[config.mk]
export PLATFORM = ihp-sg13g2
export DESIGN_NAME = assert_event_arbiter
export DESIGN_NICKNAME = d
export VERILOG_FILES = /design/src/rtl/assert_pkg.sv /design/src/rtl/evt_fifo.sv /design/src/rtl/assert_event_arbiter.sv
export SDC_FILE = /design/constraint.sdc
export NUM_CORES = 1
export LEC_CHECK = 0
export BUFFER_PORTS_ARGS = -buffer_cell sg13g2_buf_2
export CORE_AREA = 22 22 557 560
export CTS_CLUSTER_DIAMETER = 100
export DETAILED_ROUTE_END_ITERATION = 10
export DIE_AREA = 0 0 579 582
export PLACE_DENSITY = 0.52
export SLEW_MARGIN = 20
export SYNTH_ARGS = -nofsm -noshare
export SYNTH_HDL_FRONTEND = slang
export SYNTH_HIERARCHICAL = 1
export SYNTH_SLANG_ARGS = --single-unit
export TNS_END_PERCENT = 10
[constraint.sdc]
create_clock -name clk -period 2.4 [get_ports clk]
set_input_delay 0.36 -clock clk [delete_from_list [all_inputs] [get_ports clk]]
set_output_delay 0.36 -clock clk [all_outputs]
set_load 0.01 [all_outputs]
[src/rtl/assert_pkg.sv]
// Shared types and default widths for the assertion event arbiter.
package assert_pkg;

  localparam int unsigned N_REQ_DEF  = 5;
  localparam int unsigned CODE_W_DEF = 8;
  localparam int unsigned XLEN_DEF   = 64;
  localparam int unsigned SEQ_W_DEF  = 32;
  localparam int unsigned DEPTH_DEF  = 8;
  localparam int unsigned SRC_W_DEF  = $clog2(N_REQ_DEF);

  // One buffered assertion event, laid out in FIFO packing order (src first, seq last).
  typedef struct packed {
    logic [SRC_W_DEF-1:0]  src;
    logic [CODE_W_DEF-1:0] code;
    logic [XLEN_DEF-1:0]   pc;
    logic                  fatal;
    logic [SEQ_W_DEF-1:0]  seq;
  } assert_evt_t;

  typedef enum logic [1:0] {
    ST_RUN   = 2'd0,
    ST_DRAIN = 2'd1,
    ST_HALT  = 2'd2
  } arb_state_e;

endpackage

[src/rtl/evt_fifo.sv]
// Synchronous FIFO with registered storage, full/empty flags and occupancy count.
module evt_fifo #(
  parameter int unsigned Width = 8,
  parameter int unsigned Depth = 8
) (
  input  logic                   clk,
  input  logic                   rst_n,
  input  logic                   push_i,
  input  logic [Width-1:0]       wdata_i,
  input  logic                   pop_i,
  output logic [Width-1:0]       rdata_o,
  output logic                   full_o,
  output logic                   empty_o,
  output logic [$clog2(Depth):0] count_o
);

  localparam int unsigned PtrW = $clog2(Depth);

  logic [Width-1:0] mem_q [Depth];
  logic [PtrW-1:0]  wr_ptr_q, rd_ptr_q;
  logic [PtrW:0]    count_q;
  logic             do_push, do_pop;

  assign full_o  = (count_q == (PtrW+1)'(Depth));
  assign empty_o = (count_q == '0);
  assign count_o = count_q;
  assign rdata_o = mem_q[rd_ptr_q];

  // Overflow/underflow requests are ignored rather than corrupting the pointers.
  assign do_push = push_i & ~full_o;
  assign do_pop  = pop_i & ~empty_o;

  // Storage array; contents are don't-care while the slot is unoccupied.
  always_ff @(posedge clk) begin
    if (do_push) begin
      mem_q[wr_ptr_q] <= wdata_i;
    end
  end

  // Pointers and occupancy; depth is a power of two so the pointers wrap naturally.
  always_ff @(posedge clk or negedge rst_n) begin
    if (!rst_n) begin
      wr_ptr_q <= '0;
      rd_ptr_q <= '0;
      count_q  <= '0;
    end else begin
      if (do_push) wr_ptr_q <= wr_ptr_q + PtrW'(1);
      if (do_pop)  rd_ptr_q <= rd_ptr_q + PtrW'(1);
      unique case ({do_push, do_pop})
        2'b10:   count_q <= count_q + (PtrW+1)'(1);
        2'b01:   count_q <= count_q - (PtrW+1)'(1);
        default: count_q <= count_q;
      endcase
    end
  end

endmodule

[src/rtl/assert_event_arbiter.sv]
// Round-robin arbiter sharing one log channel between pipeline check points, with
// fatal-event drain-and-halt sequencing.
module assert_event_arbiter
  import assert_pkg::*;
#(
  parameter int unsigned N_REQ  = N_REQ_DEF,
  parameter int unsigned CODE_W = CODE_W_DEF,
  parameter int unsigned XLEN   = XLEN_DEF,
  parameter int unsigned DEPTH  = DEPTH_DEF,
  parameter int unsigned SEQ_W  = SEQ_W_DEF
) (
  input  logic                      clk,
  input  logic                      rst_n,
  input  logic [N_REQ-1:0]          req_valid,
  output logic [N_REQ-1:0]          req_ready,
  input  logic [N_REQ*CODE_W-1:0]   req_code,
  input  logic [N_REQ*XLEN-1:0]     req_pc,
  input  logic [N_REQ-1:0]          req_fatal,
  output logic                      log_valid,
  input  logic                      log_ready,
  output logic [$clog2(N_REQ)-1:0]  log_src,
  output logic [CODE_W-1:0]         log_code,
  output logic [XLEN-1:0]           log_pc,
  output logic                      log_fatal,
  output logic [SEQ_W-1:0]          log_seq,
  output logic                      halt,
  output logic                      draining
);

  localparam int unsigned SrcW = $clog2(N_REQ);
  localparam int unsigned EvtW = SrcW + CODE_W + XLEN + 1 + SEQ_W;
  localparam int unsigned CntW = $clog2(DEPTH) + 1;

  arb_state_e        state_q;
  logic [SrcW-1:0]   rr_ptr_q;
  logic [SEQ_W-1:0]  seq_q;
  logic [N_REQ-1:0]  grant;
  logic [SrcW-1:0]   grant_idx;
  logic              accept, pop;
  logic              fifo_full, fifo_empty;
  logic [CntW-1:0]   fifo_count;
  logic [EvtW-1:0]   fifo_rdata;
  logic [SrcW-1:0]   h_src;
  logic [CODE_W-1:0] h_code;
  logic [XLEN-1:0]   h_pc;
  logic              h_fatal;
  logic [SEQ_W-1:0]  h_seq;

  // Rotate so rr_ptr sits at bit 0, isolate the lowest set bit, rotate back.
  function automatic logic [N_REQ-1:0] rr_grant(input logic [N_REQ-1:0] valid,
                                                 input logic [SrcW-1:0]  ptr);
    logic [N_REQ-1:0] rot, pick;
    rot  = N_REQ'({valid, valid} >> ptr);
    pick = rot & (~rot + N_REQ'(1));
    return N_REQ'(({pick, pick} << ptr) >> N_REQ);
  endfunction

  // Grant only while running with a free slot; a same-cycle pop does not count as free.
  always_comb begin
    grant = '0;
    if (state_q == ST_RUN && !fifo_full) grant = rr_grant(req_valid, rr_ptr_q);
  end

  // One-hot grant to requester index.
  always_comb begin
    grant_idx = '0;
    for (int unsigned i = 0; i < N_REQ; i++) begin
      if (grant[i]) grant_idx = SrcW'(i);
    end
  end

  assign req_ready = grant;
  assign accept    = |grant;
  assign log_valid = ~fifo_empty;
  assign pop       = log_valid & log_ready;

  evt_fifo #(
    .Width (EvtW),
    .Depth (DEPTH)
  ) u_fifo (
    .clk     (clk),
    .rst_n   (rst_n),
    .push_i  (accept),
    .wdata_i ({grant_idx, req_code[grant_idx*CODE_W +: CODE_W],
               req_pc[grant_idx*XLEN +: XLEN], req_fatal[grant_idx], seq_q}),
    .pop_i   (pop),
    .rdata_o (fifo_rdata),
    .full_o  (fifo_full),
    .empty_o (fifo_empty),
    .count_o (fifo_count)
  );

  assign {h_src, h_code, h_pc, h_fatal, h_seq} = fifo_rdata;

  // Head fields are forced to zero when nothing is queued so stale storage never leaks out.
  always_comb begin
    log_src   = log_valid ? h_src   : '0;
    log_code  = log_valid ? h_code  : '0;
    log_pc    = log_valid ? h_pc    : '0;
    log_fatal = log_valid ? h_fatal : 1'b0;
    log_seq   = log_valid ? h_seq   : '0;
  end

  // Round-robin pointer and acceptance sequence counter.
  always_ff @(posedge clk or negedge rst_n) begin
    if (!rst_n) begin
      rr_ptr_q <= '0;
      seq_q    <= '0;
    end else if (accept) begin
      rr_ptr_q <= (grant_idx == SrcW'(N_REQ - 1)) ? '0 : grant_idx + SrcW'(1);
      seq_q    <= seq_q + SEQ_W'(1);
    end
  end

  // Stop sequencing: a fatal accept starts the drain, the final pop lands in halt.
  always_ff @(posedge clk or negedge rst_n) begin
    if (!rst_n) begin
      state_q <= ST_RUN;
    end else begin
      unique case (state_q)
        ST_RUN:   if (accept && req_fatal[grant_idx]) state_q <= ST_DRAIN;
        ST_DRAIN: if (pop && fifo_count == CntW'(1)) state_q <= ST_HALT;
        ST_HALT:  state_q <= ST_HALT;
        default:  state_q <= ST_RUN;
      endcase
    end
  end

  assign halt     = (state_q == ST_HALT);
  assign draining = (state_q == ST_DRAIN);

endmodule
==> run summary, run 1 <==
- 0.564 — gp weighted congestion
- 3400 — Post-Synthesis Cells
- 11 — Buf+Inv Stages, Crit Path
- 4 — yosys warns
- 899 — Final setup viols
- 579 um — x dimension of the die
- 0.43 ns — clock network latency to the later pin of the worst-skew pair
- 0.0352 mm2 — area taken by multi-input logic gates
- 0.287 mm2 — area of the core
- 0 — DRC viols
- -0.531 ns — setup slack after placement
- 168 — clock buffer count from CTS
- 0.0249 V — IR Drop Worst-Case VDD
- 3.06 ns — endpoint arrival time on the critical path
- u_fifo/mem_q[1][79] — end of the worst register-to-register path
- 17 — largest net degree at the start of global routing
- done — CTS tree
- 1 — max-fanout violation count
- sg13g2_dfrbpq_1, sg13g2_mux2_1, sg13g2_mux4_1, sg13g2_buf_8, sg13g2_o21ai_1 — Synth area leaders
- 30200 — via total after detailed routing
- 0 — antenna cell count
- 2180 um — wire length on Metal4
- 5728 — net count reported at finish
- buf_8 > mux2_2 > buf_2 > mux4_1 > buf_1 > buf_1 > and2_2 > buf_2 > o21ai_1 > nand2_2 > a221oi_1 > buf_1 > and3_2 > inv_8 > nand2_2 > a21oi_2 > buf_1 > nand2_2 > buf_8 > buf_16 > buf_4 > mux2_1 — CP Cell Sequence
- 0.0852 mm2 — post-synth design cell area
- sg13g2_buf_1 — critical path's most frequent cell
- 284000 um — wire length of the first global-routing pass
- 2.76 ns — min cycle time layout
- 488 — quantity of I/O buffers inserted on ports
- 52.4% — post-synth top area share
- 0.113 mm2 — design area
- 5.62 — Via density
- 0.03 ns — post-CTS clock slew at the launch and capture registers of the worst setup and hold paths
- 23.3% — fraction of layout instances using a drive strength above 1
- 36.8 um — post-detailed-route wirelength per cell
- 198000 um — final wirelength
- 0 — ANT nets after route
- 83.0% — Rel. slew slack
- 11800 nW — Leak Pwr
- u_fifo/mem_q[1][79] — termination of the worst setup path
- 0 — total overflow reported by the global router
- 0 — Final Slew Violations
- 32.3% — area growth from synthesis to layout
- -0.357 ns — Final WS setup
- 0 — Post-CTS Hold Fix Bufs
- flop — Worst setup EP type
- in -> async — type of the tightest min-delay check
- 0.427 ns — actual slew at the worst max-slew pin
- 0 — number of violations of the max-capacitance limit
- 0.0446 mm2 — area taken by flip-flops and latches
- 29.7% — Starting Density
- 911 — number of register bits inferred by synthesis
- -0.36 ns — flop2flop setup slack
- 5 — count of TritonRoute iterations in the first routing pass
- 17100 — filler cell count
- 142 — number of rows in the core area
- 5 — CTS H-Tree Depth
- sg13g2_mux2_1 — most common cell in the netlist
- 2.70 ns — Crit path required time
- rr_ptr_q[0] — first element of the critical path
- 22 — total stage count of the critical path
- 52.4% — share of the yosys chip area belonging to registers
- 34100 — vias in the first global route
- flop — Setup crit start kind
- 101000 um — routed length on Metal2
- 115% — Period Utilization, post-route
- 582 um — height of the chip
- 1 — antenna violations before repair
- reg -> reg — type of the worst setup path
- 25.1 um2 — average size of a mapped cell
- sg13g2_dfrbpq_2 — Worst path slowest cell
- 0 — number of tapcells
- 41 — count of different cell masters after synthesis
- yes — setup repair after global routing missed its margin
- 7.52% — Total GRT Usage
- 0 — final hold vios
- 751 mW/mm2 — cell area power density
- 911 — count of clock tree sinks
- sg13g2_dfrbpq_1 — most area-hungry cell type in the Yosys netlist
- max-fanout violations, negative setup slack — failing checks
- 155000 um — HPWL after detailed placement
- 0.101 mm2 — post-detailed-placement cell area
- 4 — Longest Clk Path Bufs
- 0.0141 ns — Final Skew
- 22 — Worst R2R Path Depth
- sg13g2_dfrbpq_1 — Main synth FF type
- 1084 — number of design-rule violations left by the first detailed-router iteration
- 94700 um — Metal3 WL post-DR
- buffers and inverters — cell class contributing the biggest share of worst-path delay
- sg13g2_buf_16 — clock tree root driver cell
- rr_ptr_q[0] — FF-to-FF Start
- 0.337 mm2 — area of the die
- 0.23 ns — slowest stage delay, CP
- 363 MHz — maximum operating frequency
- 489 — I/O pin cnt
- 7 — Worst Path Max Fanout
- finished, violations left — status
- sg13g2_mux2_1, sg13g2_dfrbpq_1, sg13g2_mux4_1, sg13g2_buf_1, sg13g2_nand2_1 — most used standard cells in the synthesized netlist
## worst reg2reg max path, delay by kind of cell, from the launching register on
kind / cells / stage delay (ns)
and+or+nand+nor: 5 / 0.49
buffers and inverters: 11 / 0.98
AOI/OAI and AO/OA: 3 / 0.35
muxes: 3 / 0.58
DFF: 1 / 0.23
## what timing repair did
| action | in CTS | in global routing |
|---|---|---|
| resized for setup | 147 | 150 |
| endpoints found under the setup margin | 987 | 966 |
| pin swaps | 34 | 39 |
| setup buffers | 80 | 37 |
## final cells by class
cell class	count	area share (%)
Timing Repair Buffer	1300	16.1
Tie cell	864	5.56
Clock buffer	185	7.36
Clock inverter	6	0.0290
Multi-Input combinational cell	2085	31.2
Inverter	25	0.146
Sequential cell	911	39.6
## worst min-delay path by stage
| stage | startpoint | slack, ns | end | cells past startpoint |
|---|---|---|---|---|
| final | rst_n | 0.17 | seq_q[24] | 1 |
| after global placement | seq_q[31] | 0.27 | seq_q[31] | 1 |
| after global routing | rst_n | 0.03 | seq_q[23] | 1 |
| after CTS | rst_n | 0.03 | seq_q[23] | 1 |
| after floorplan | seq_q[31] | 0.25 | seq_q[31] | 1 |
| after detailed placement | seq_q[31] | 0.27 | seq_q[31] | 1 |
## per-layer routing
| layer | track usage, % | vias up | part of all wire (%) |
|---|---|---|---|
| Metal1 | - | 16300 | - |
| Metal4 | 0.0626 | 2 | 1.1 |
| Metal2 | 17.1 | 13700 | 51 |
| Metal5 | 0 | - | 0.011 |
| Metal3 | 13.3 | 265 | 48 |
## cells by family after synthesis
| kind of cell | after synthesis | share of synthesized area (%) |
|---|---|---|
| xor gates and xnor gates | 40 | 0.681 |
| buffers and inverters | 403 | 6.49 |
| AOI/OAI and AO/OA | 193 | 2.15 |
| and+or+nand+nor | 575 | 5.98 |
| muxes | 1277 | 32.3 |
| DFF | 911 | 52.4 |
| other | 1 | 0.00851 |
## layout by cell type, fill, tap and decap left out, types with 15 or more instances in the layout
cell	Yosys	routed
sg13g2_xnor2_1	28	28
sg13g2_buf_16	28	278
sg13g2_mux2_1	1055	1052
sg13g2_nand2_1	173	169
sg13g2_buf_4	11	130
sg13g2_buf_8	84	188
sg13g2_nand3_1	87	87
sg13g2_buf_2	59	594
sg13g2_tiehi	1	864
sg13g2_nor4_2	12	15
sg13g2_nand2b_1	86	86
sg13g2_o21ai_1	160	160
sg13g2_buf_1	196	295
sg13g2_mux4_1	220	220
sg13g2_inv_1	21	27
sg13g2_nor2b_1	120	116
sg13g2_dfrbpq_1	911	907
sg13g2_nor3_1	22	16
sg13g2_nor2_1	24	18
## metrics by stage
stage                     std cells  total power, mW  setup TNS [ns]  hold WS, ns  util, %
after CTS                      5357             84.4         -152.09       0.0299     38.7
after global placement         5090             66.6         -334.39        0.268     35.2
after floorplan                4263             53.9         -126.57        0.254        -
after global routing           5376             89.1         -355.50       0.0276     39.3
after detailed placement       5090             66.7         -303.78        0.267     35.2
final                          5376             84.7         -233.19        0.170     39.3
## state kept, by name, indices dropped and copies added (netlist names)
name             cells
rr_ptr_q             3
u_fifo/wr_ptr_q      3
state_q              2
seq_q               32
u_fifo/mem_q       864
u_fifo/count_o       4
u_fifo/rd_ptr_q      3
## where the power goes
part,internal (mW),switching [mW]
Clock,11.1,5.18
Combinational,21.5,14.7
Sequential,29.9,2.27
(Power assumes the default switching activity.)
==> run 2: changes to the inputs <==
Settings changed: GPL_TIMING_DRIVEN set to 0.
Clock period 2.4 ns to 2.2 ns, I/O delays scaled along.
==> run summary, run 2 (synthesized netlist as in run 1, its figures left out) <==
- finished, violations left — status
- max-fanout violations, negative setup slack — failing checks
- 0 — final hold vios
- 317000 um — wire length of the first global-routing pass
- 142 — number of rows in the core area
- 582 um — height of the chip
- 5 — CTS H-Tree Depth
- 4 — Longest Clk Path Bufs
- 0.00950 ns — Final Skew
- 34500 — vias in the first global route
- 5 — count of TritonRoute iterations in the first routing pass
- done — CTS tree
- 864 — max FFs per register
- 485 — quantity of I/O buffers inserted on ports
- 489 — I/O pin cnt
- 67.5 mW — Int Pwr
- 3.05 ns — min cycle time layout
- 0.42 ns — clock network latency to the later pin of the worst-skew pair
- 0 — DRC viols
- 93.6 mW — Final Power
- -0.85 ns — flop2flop setup slack
- 0 — number of tapcells
- 17 — largest net degree at the start of global routing
- flop — Setup crit start kind
- 0 — ANT nets after route
- 31000 — via total after detailed routing
- -0.845 ns — Final WS setup
- 32.1% — area growth from synthesis to layout
- 1020 — Final setup viols
- 181000 um — HPWL after detailed placement
- 0.0247 V — IR Drop Worst-Case VDD
- 29.7% — Starting Density
- 579 um — x dimension of the die
- 0.0978 mm2 — post-detailed-placement cell area
- 3.34 ns — endpoint arrival time on the critical path
- 0.591 ns — actual slew at the worst max-slew pin
- 0.113 mm2 — design area
- 8 — Worst Path Max Fanout
- 18.6% — clock share of power
- 165 — clock buffer count from CTS
- 5640 — net count reported at finish
- sg13g2_buf_16 — clock tree root driver cell
- 0 — total overflow reported by the global router
- 26.1 mW — Psw
- 328 MHz — maximum operating frequency
- 5.87 — Via density
- 44.0% — Logic pwr share
- reg -> reg — type of the worst setup path
- 1298 — number of design-rule violations left by the first detailed-router iteration
- reg -> reg — type of the tightest min-delay check
- 0.03 ns — post-CTS clock slew at the launch and capture registers of the worst setup and hold paths
- u_fifo/mem_q — Biggest register
- 138% — Period Utilization, post-route
- 27.8% — net switching fraction of the power
- flop — Worst setup EP type
- 3 — max-fanout violation count
- sg13g2_mux2_1, sg13g2_dfrbpq_1, sg13g2_tiehi — highest-count cells in the layout ignoring fill and taps
- 911 — count of clock tree sinks
- 0 — number of violations of the max-capacitance limit
- 43.9 um — post-detailed-route wirelength per cell
- 37.4% — Flop pwr share
- 76.4% — Rel. slew slack
- 0.337 mm2 — area of the die
- 831 mW/mm2 — cell area power density
- 0.276 ns — worst hold-check slack
- 22.0% — fraction of layout instances using a drive strength above 1
- 0.287 mm2 — area of the core
- 8.74% — Total GRT Usage
- yes — setup repair after global routing missed its margin
- 8 — antenna violations before repair
- 232000 um — final wirelength
- 0.557 — gp weighted congestion
- sg13g2_mux2_1 — most common cell after layout, fill and taps aside
- 2.50 ns — Crit path required time
- -687.69 ns — Fin Setup TNS
- 11900 nW — Leak Pwr
- 0 — Final Slew Violations
[run 2: cell count changes in the layout (fill, tap and decap cells not counted), sizes merged]
cell         previous run  this run
buf                  1485      1394
inv                    31        27
antennanp               0         2
dlygate4sd3             0         1
[run 2: timing repair]
action / 4_1_cts / 5_1_grt
gates resized for setup: 511 / 186
endpoints found under the hold margin: 0 / 1
hold buffers: 0 / 1
endpoints found under the setup margin: 1021 / 1021
setup buffers: 79 / 38
pin swaps: 42 / 34
[run 2: stage by stage]
step / utilization, % / worst slack (ns) / std cells
2_1_floorplan: - / -0.356 / 4263
3_3_place_gp: 33.5 / -1.53 / 4748
3_5_place_dp: 34.1 / -2.27 / 4987
4_1_cts: 38.5 / -0.875 / 5245
5_1_grt: 39.2 / -0.981 / 5282
6_report: 39.2 / -0.845 / 5284
[run 2: power groups by stage]
| stage | Combinational (mW) | Clock, mW | Sequential [mW] |
|---|---|---|---|
| after floorplan | 24.6 | 0 | 34.3 |
| after global placement | 35.1 | 0 | 35.1 |
| after detailed placement | 36.7 | 0 | 35.2 |
| after CTS | 40.5 | 17.6 | 35.0 |
| after global routing | 44.4 | 18.2 | 35.5 |
| final | 41.2 | 17.5 | 35.0 |
[run 2: final timing paths]
check                            start                   to  cells after the start
setup / recovery           rr_ptr_q[0]  u_fifo/mem_q[7][18]                     27
hold / removal               seq_q[31]            seq_q[31]                      1
max in group asynchronous        rst_n            seq_q[22]                      5
setup reg to reg           rr_ptr_q[0]  u_fifo/mem_q[7][18]                     27
min in group asynchronous        rst_n   u_fifo/wr_ptr_q[1]                      2
hold reg to reg              seq_q[31]            seq_q[31]                      1
[run 2: area by class of cell]
class                   instances  area (um2)
multi-input cells            2085       35200
diodes                          2        10.9
flip-flops and latches        911       44600
inverters                      25         178
plain buffers                 375        6730
clock inverters                 2        18.1
tie cells                     864        6270
repair buffers                840       11500
clock buffers                 180        8120
fillers                     17000      174000
[run 2: critical path, stage by stage (launching register included)]
cell and delay [ns]:
sg13g2_dfrbpq_1 0.18, sg13g2_buf_8 0.09, sg13g2_buf_8 0.08, sg13g2_buf_16 0.07, sg13g2_mux2_2 0.20, sg13g2_nor2_2 0.07, sg13g2_o21ai_1 0.06, sg13g2_a221oi_1 0.18
sg13g2_buf_2 0.14, sg13g2_buf_1 0.09, sg13g2_a221oi_1 0.09, sg13g2_a22oi_1 0.12, sg13g2_buf_4 0.14, sg13g2_a221oi_1 0.06, sg13g2_and3_1 0.13, sg13g2_buf_8 0.10
sg13g2_inv_16 0.03, sg13g2_buf_16 0.06, sg13g2_buf_16 0.06, sg13g2_buf_16 0.06, sg13g2_nand2_2 0.07, sg13g2_nor4_2 0.14, sg13g2_buf_2 0.16, sg13g2_buf_16 0.12
sg13g2_buf_8 0.09, sg13g2_buf_16 0.07, sg13g2_buf_16 0.08, sg13g2_mux2_1 0.16
[run 2: layer usage]
layer	GRT usage, %	vias to the layer above	part of all wire [%]	routed length (um)
Metal1	-	16100	-	-
Metal5	0.0598	-	0.11	259
Metal4	0.171	17	1.1	2500
Metal2	19.7	14500	50	117000
Metal3	15.4	319	48	112000
